`src/rtl/tinyml_pkg.sv`:
```
// Shared types and helpers for the tinyML post-GEMV stages: FSM state encoding,
// default geometry and the signed ReLU used on captured GEMV outputs.
package tinyml_pkg;

   localparam int DW        = 8;
   localparam int ROWS_DEF  = 128;
   localparam int LANES_DEF = 8;
   localparam int BEATS     = ROWS_DEF / LANES_DEF;

   typedef enum logic [1:0] {IDLE, STREAM, DONE} state_t;

   // Negative (MSB set) elements clamp to zero; everything else passes through.
   function automatic logic [DW-1:0] relu(input logic [DW-1:0] x);
      return x[DW-1] ? '0 : x;
   endfunction

endpackage

```
`src/rtl/relu_argmax_lane_max.sv`:
```
// lane_max: combinational max over one beat of non-negative elements; reports
// the value and its lane index, lowest lane winning on ties.
module lane_max
   import tinyml_pkg::*;
#(
   parameter int DATA_WIDTH = DW,
   parameter int LANES      = LANES_DEF,
   parameter int IDX_W      = (LANES > 1) ? $clog2(LANES) : 1
) (
   input  logic [LANES*DATA_WIDTH-1:0] i_data,
   output logic [DATA_WIDTH-1:0]       o_val,
   output logic [IDX_W-1:0]            o_idx
);

   always_comb begin
      o_val = i_data[DATA_WIDTH-1:0];
      o_idx = '0;
      // Strictly greater only, so an equal later lane never displaces an earlier one.
      for (int l = 1; l < LANES; l++) begin
         if (i_data[l*DATA_WIDTH +: DATA_WIDTH] > o_val) begin
            o_val = i_data[l*DATA_WIDTH +: DATA_WIDTH];
            o_idx = IDX_W'(l);
         end
      end
   end

endmodule

```
`src/rtl/relu_argmax.sv`:
```
// relu_argmax: captures the GEMV output vector, streams ReLU'd beats over valid/ready
// and tracks the argmax. Argmax logic is built only with RELU_ARGMAX_ARGMAX_EN defined.
module relu_argmax
   import tinyml_pkg::*;
#(
   parameter int DATA_WIDTH = DW,
   parameter int ROWS       = ROWS_DEF,
   parameter int LANES      = LANES_DEF
) (
   input  logic                        clk,
   input  logic                        rst,
   input  logic                        start,
   input  logic [ROWS*DATA_WIDTH-1:0]  y_in,
   output logic                        busy,
   output logic                        out_valid,
   input  logic                        out_ready,
   output logic [LANES*DATA_WIDTH-1:0] out_data,
   output logic                        out_last,
   output logic [$clog2(ROWS)-1:0]     argmax_idx,
   output logic [DATA_WIDTH-1:0]       argmax_val,
   output logic                        done
);

   localparam int NBEATS = ROWS / LANES;
   localparam int BW     = (NBEATS > 1) ? $clog2(NBEATS) : 1;
   localparam int IW     = $clog2(ROWS);
   localparam int LIW    = (LANES > 1) ? $clog2(LANES) : 1;

   if (ROWS % LANES != 0) begin : g_bad_geometry
      $error("relu_argmax: ROWS (%0d) must be a multiple of LANES (%0d)", ROWS, LANES);
   end
   if (DATA_WIDTH != DW) begin : g_bad_width
      $error("relu_argmax: DATA_WIDTH (%0d) must match tinyml_pkg::DW (%0d)", DATA_WIDTH, DW);
   end

   state_t                      r_state;
   logic [ROWS*DATA_WIDTH-1:0]  r_buf;
   logic [BW-1:0]               r_beat;
   logic                        r_busy;
   logic                        r_valid;
   logic                        r_last;
   logic                        r_done;
   logic [LANES*DATA_WIDTH-1:0] w_data;

   // Current beat straight from the capture buffer; stable while stalled because
   // neither buffer nor beat counter moves without an accept.
   always_comb begin
      w_data = '0;
      for (int l = 0; l < LANES; l++) begin
         w_data[l*DATA_WIDTH +: DATA_WIDTH] =
            relu(r_buf[(int'(r_beat)*LANES + l)*DATA_WIDTH +: DATA_WIDTH]);
      end
   end

   always_ff @(posedge clk or negedge rst) begin
      if (!rst) begin
         r_state <= IDLE;
         r_buf   <= '0;
         r_beat  <= '0;
         r_busy  <= 1'b0;
         r_valid <= 1'b0;
         r_last  <= 1'b0;
         r_done  <= 1'b0;
      end else begin
         r_done <= 1'b0;
         case (r_state)
            IDLE: begin
               if (start) begin
                  r_buf   <= y_in;
                  r_beat  <= '0;
                  r_busy  <= 1'b1;
                  r_valid <= 1'b1;
                  r_last  <= (NBEATS == 1);
                  r_state <= STREAM;
               end
            end
            STREAM: begin
               if (r_valid && out_ready) begin
                  r_beat <= r_beat + BW'(1);
                  r_last <= (int'(r_beat) + 1 == NBEATS - 1);
                  if (r_last) begin
                     r_valid <= 1'b0;
                     r_last  <= 1'b0;
                     r_done  <= 1'b1;
                     r_state <= DONE;
                  end
               end
            end
            DONE: begin
               // start seen here is dropped; the next one is taken from IDLE.
               r_busy  <= 1'b0;
               r_state <= IDLE;
            end
            default: r_state <= IDLE;
         endcase
      end
   end

   assign busy      = r_busy;
   assign out_valid = r_valid;
   assign out_last  = r_last;
   assign done      = r_done;
   assign out_data  = r_valid ? w_data : '0;

`ifdef RELU_ARGMAX_ARGMAX_EN
   logic [DATA_WIDTH-1:0] r_max_val;
   logic [IW-1:0]         r_max_idx;
   logic [DATA_WIDTH-1:0] r_am_val;
   logic [IW-1:0]         r_am_idx;
   logic [DATA_WIDTH-1:0] w_lane_val;
   logic [LIW-1:0]        w_lane_idx;
   logic [DATA_WIDTH-1:0] w_new_val;
   logic [IW-1:0]         w_new_idx;

   lane_max #(
      .DATA_WIDTH (DATA_WIDTH),
      .LANES      (LANES),
      .IDX_W      (LIW)
   ) u_lane_max (
      .i_data (w_data),
      .o_val  (w_lane_val),
      .o_idx  (w_lane_idx)
   );

   // Beats arrive in index order, so strict-greater keeps the earliest index overall.
   always_comb begin
      w_new_val = r_max_val;
      w_new_idx = r_max_idx;
      if (w_lane_val > r_max_val) begin
         w_new_val = w_lane_val;
         w_new_idx = IW'(int'(r_beat) * LANES) + IW'(w_lane_idx);
      end
   end

   always_ff @(posedge clk or negedge rst) begin
      if (!rst) begin
         r_max_val <= '0;
         r_max_idx <= '0;
         r_am_val  <= '0;
         r_am_idx  <= '0;
      end else if (r_state == IDLE && start) begin
         r_max_val <= '0;
         r_max_idx <= '0;
      end else if (r_state == STREAM && r_valid && out_ready) begin
         r_max_val <= w_new_val;
         r_max_idx <= w_new_idx;
         // Result becomes visible together with the done pulse and then holds.
         if (r_last) begin
            r_am_val <= w_new_val;
            r_am_idx <= w_new_idx;
         end
      end
   end

   assign argmax_idx = r_am_idx;
   assign argmax_val = r_am_val;
`else
   assign argmax_idx = '0;
   assign argmax_val = '0;
`endif

endmodule

```
`config.mk`:
```
export PLATFORM = ihp-sg13g2
export DESIGN_NAME = relu_argmax
export DESIGN_NICKNAME = d
export VERILOG_FILES = /design/src/rtl/tinyml_pkg.sv /design/src/rtl/relu_argmax_lane_max.sv /design/src/rtl/relu_argmax.sv
export SDC_FILE = /design/constraint.sdc
export NUM_CORES = 2
export LEC_CHECK = 0
export CAP_MARGIN = 20
export CORE_UTILIZATION = 55
export CTS_BUF_LIST = sg13g2_buf_8
export CTS_CLUSTER_SIZE = 8
export DETAILED_ROUTE_END_ITERATION = 12
export DONT_BUFFER_PORTS = 1
export PLACE_DENSITY_LB_ADDON = 0.08
export SETUP_SLACK_MARGIN = 0.3
export SLEW_MARGIN = 20
export SYNTH_ARGS = -nofsm -noshare
export SYNTH_HDL_FRONTEND = slang
export SYNTH_SLANG_ARGS = --single-unit
```
`constraint.sdc`:
```
create_clock -name clk -period 1.61 [get_ports clk]
set_clock_uncertainty 0.05 [all_clocks]
set_input_delay 0.0805 -clock clk [delete_from_list [all_inputs] [get_ports clk]]
set_output_delay 0.0805 -clock clk [all_outputs]
set_load 0.1 [all_outputs]
```
==> summary.txt <==
Run status
  • Status: complete, but fails checks
  • Failing checks: negative hold slack, max-fanout violations, negative setup slack

Finish
  • Design Area, Final: 119000 sq um
  • Net count, final: 5827
  • Area taken by flip-flops and latches: 50700 sq um
  • Fill cells: 5594
  • Final Non-Filler Cells: 4802
  • Area grow syn2layout: 31.9%
  • Multi-input logic area: 33000 sq um
  • Share of layout cells above drive strength 1: 15.2%

Timing
  • F_max: 480 MHz
  • Final slew viol count: 0
  • Max-fanout violation count: 1
  • Tmin final: 2.08 ns
  • Relative slew slack: 71.6%
  • Tcrit/Tclk final: 129%
  • Worst Tran Pin Value: 0.713 ns
  • PnR worst setup slack: -0.473 ns
  • RSZ-0062 raised after global routing: true
  • Worst Hold Margin: -0.297 ns
  • Final Hold Viols: 131
  • Final setup viols: 56

Routing
  • Wire per inst: 52.2 um
  • Total number of vias: 34300
  • Metal3 routed WL: 113000 um
  • Pre-Repair DR Iteration Count: 5
  • Detailed Route Iter0 Violations: 2736
  • Remaining DRCs: 0
  • Wl on Metal2: 127000 um
  • Wire length on Metal4: 10300 um
  • Vias/cell: 7.13
  • WL final: 251000 um
  • DRT antenna net count: 0

Synthesis
  • #FFs+latches synth: 1034
  • Mean Syn Cell Area: 29.5 sq um
  • Top post-synthesis cells by area: dfrbpq_1 (56%), mux2_1 (23%), mux4_1 (9.5%)
  • Post-synthesis mux area share: 32.2%
  • Largest family of logic cells by synthesized area: multiplexers
  • Top-count cell post-synth: mux2_1
  • Synth Cell Area: 90000 sq um
  • Post-synth top flop: dfrbpq_1
  • Ys Warns: 1
  • Post-synthesis compound-gate area fraction: 1.65%
  • Commonest cells in the netlist: mux2_1 (1124), dfrbpq_1 (1034), mux4_1 (224), buf_8 (122), o21ai_1 (108)
  • Synth cell types: 32
  • Register area share after synthesis: 56.3%
  • Simple-gate area share of the yosys netlist: 2.48%
  • Post-synth top area cell: dfrbpq_1
  • Share of the synthesized area in the top cell type: 56.3%
  • Post-synthesis xor/xnor area fraction: 0.0323%
  • Mapped Cells: 3052

Critical path
  • Setup CP Type: reg2out
  • Worst Path Arrival: 1.95 ns
  • Reg2Reg Depth: 11
  • Worst-path maximum fanout: 6
  • Required time of the critical path: 1.48 ns
  • Critical Path End Type: output pin
  • Startpoint types: flip-flop

Place
  • DP HPWL: 182000 um
  • Placed Area: 90800 sq um
  • Post-Place Cells: 3422
  • Placer Congestion: 0.634
  • PortBufs: 0

Power and ir drop
  • Worst IR Drop VDD: 0.0122 V
  • Leak: 4130 nW
  • Sw Ratio: 24.3%
  • Pint: 0.0840 W
  • Net Switching: 0.0270 W
  • Clock network fraction of total power: 13.7%
  • Gate power share: 34.5%
  • P per Cell Area: 936 nW/um^2
  • Sequential cell fraction of total power: 51.8%

Clock network
  • CTS tree: done
  • Bufs on Longest Clock Path: 4
  • CTS sink count: 1034
  • Htree depth: 5
  • Clk Latency, worst-skew pair: 0.45 ns
  • TritonCTS Buffers: 179
  • Root Driver: buf_8
  • Clk slew on worst S/H paths: 0.03 ns

GRT
  • First-pass GRT wire length: 321000 um
  • GRT Total Usage: 15.0%
  • Pin count of the biggest net entering global routing: 368
  • Initial antenna violation count: 2
  • Vias in the first global route: 34200
  • GRT overflow: 0

Floorplan
  • Die height: 439 um
  • Initial Util: 55.6%
  • Die area: 193000 sq um
  • Area of the core: 162000 sq um
  • Core Rows: 106
  • # Taps: 0
  • Die width: 439 um
  • Io pins: 1111

Worst hold path
  • Hold WC Path Type: in2async

Flow run
  • Max Cap Violations: 0
worst max-delay path: stages (launching register included):
cell and delay (ns):
dfrbpq_2 0.25, buf_16 0.11, buf_16 0.08, buf_2 0.11, buf_1 0.22, mux4_1 0.32, mux4_1 0.21, nor2b_2 0.10
buf_8 0.11
layer usage:
layer	part of all wire [%]	global-route usage, %
Metal5	0.063	0
Metal4	4.1	0.757
Metal3	45	25.5
Metal2	51	34.7
sequential cells by signal, indices dropped and copies added, names as in the netlist:
register / count
r_buf: 1024
r_beat: 4
r_state: 2
busy: 1
done: 1
out_last: 1
out_valid: 1
final timing paths:
kind,startpoint,to,slack (ns)
setup / recovery,r_beat[0],out_data[60],-0.47
hold / removal,rst,r_buf[426],-0.30
setup reg to reg,r_state[0],r_buf[395],0.21
hold reg to reg,busy,busy,0.26
max in group asynchronous,rst,r_buf[870],0.46
min in group clk,y_in[555],r_buf[555],0.07
cell type report:
cell class | count | area share, %
antenna | 1 | 0.00459
clock buffer | 181 | 3.60
clock inverter | 2 | 0.0153
inverter | 4 | 0.0291
multi-input combinational | 1752 | 27.8
sequential | 1034 | 42.7
tie | 23 | 0.141
timing repair buffer | 1805 | 25.7
cell families after synthesis:
kind of cell | Yosys count
xor+xnor | 2
flops | 1034
simple gates | 245
buf+inv | 265
other cells | 1
mux | 1348
compound gates | 157
power by group through the flow:
stage / Combinational (W) / Sequential [W] / Clock (W)
floorplan: 0.0265 / 0.0554 / 0
global placement: 0.0319 / 0.0568 / 0
detailed placement: 0.0323 / 0.0572 / 0
CTS: 0.0355 / 0.0569 / 0.0149
global route: 0.0403 / 0.0583 / 0.0160
finish: 0.0383 / 0.0575 / 0.0152
layout by cell type, fill, tap and decap left out, types with 2 or more instances in the layout:
cell type,netlist,layout
o21ai_1,108,108
nand3_1,32,32
nand2_1,25,23
a22oi_1,28,28
nand2b_1,66,65
a21o_1,2,2
xor2_1,2,2
nor3_2,0,16
dlygate4sd3_1,0,1132
nor2b_2,2,38
buf_1,35,223
buf_4,27,64
a21oi_1,19,14
nor2_1,21,15
mux2_2,0,14
nand4_1,2,2
dfrbpq_2,0,4
nand2_2,0,2
inv_1,3,3
mux2_1,1124,1110
nor4_2,4,4
nor3_1,21,5
nor2b_1,47,11
nand2b_2,2,3
dfrbpq_1,1034,1030
buf_2,11,92
buf_16,66,77
tielo,1,23
and2_1,13,13
buf_8,122,398
a21oi_2,0,5
mux4_1,224,224
or2_1,4,4
nor2_2,3,9
metrics by stage:
stage          hold WS, ns  total power (W)  setup TNS [ns]  setup WS (ns)  util, %
3_3_place_gp         0.155           0.0887          -38.13         -0.355     56.0
5_1_grt             -0.289            0.115         -170.24         -0.645     73.3
6_report            -0.297            0.111          -21.92         -0.473     73.3
2_1_floorplan        0.128           0.0818          -0.204        -0.0514        -
3_5_place_dp         0.161           0.0895         -102.09         -0.451     56.1
4_1_cts             -0.350            0.107          -27.30         -0.545     67.5
timing repair:
action,in CTS,in global routing
setup endpoints to repair,1054,1377
hold buffers,728,404
resized for setup,308,292
endpoints found under the hold margin,1117,557
setup buffers,29,35
pin swaps,15,16
No activity file was read; power rests on OpenSTA's default activity.
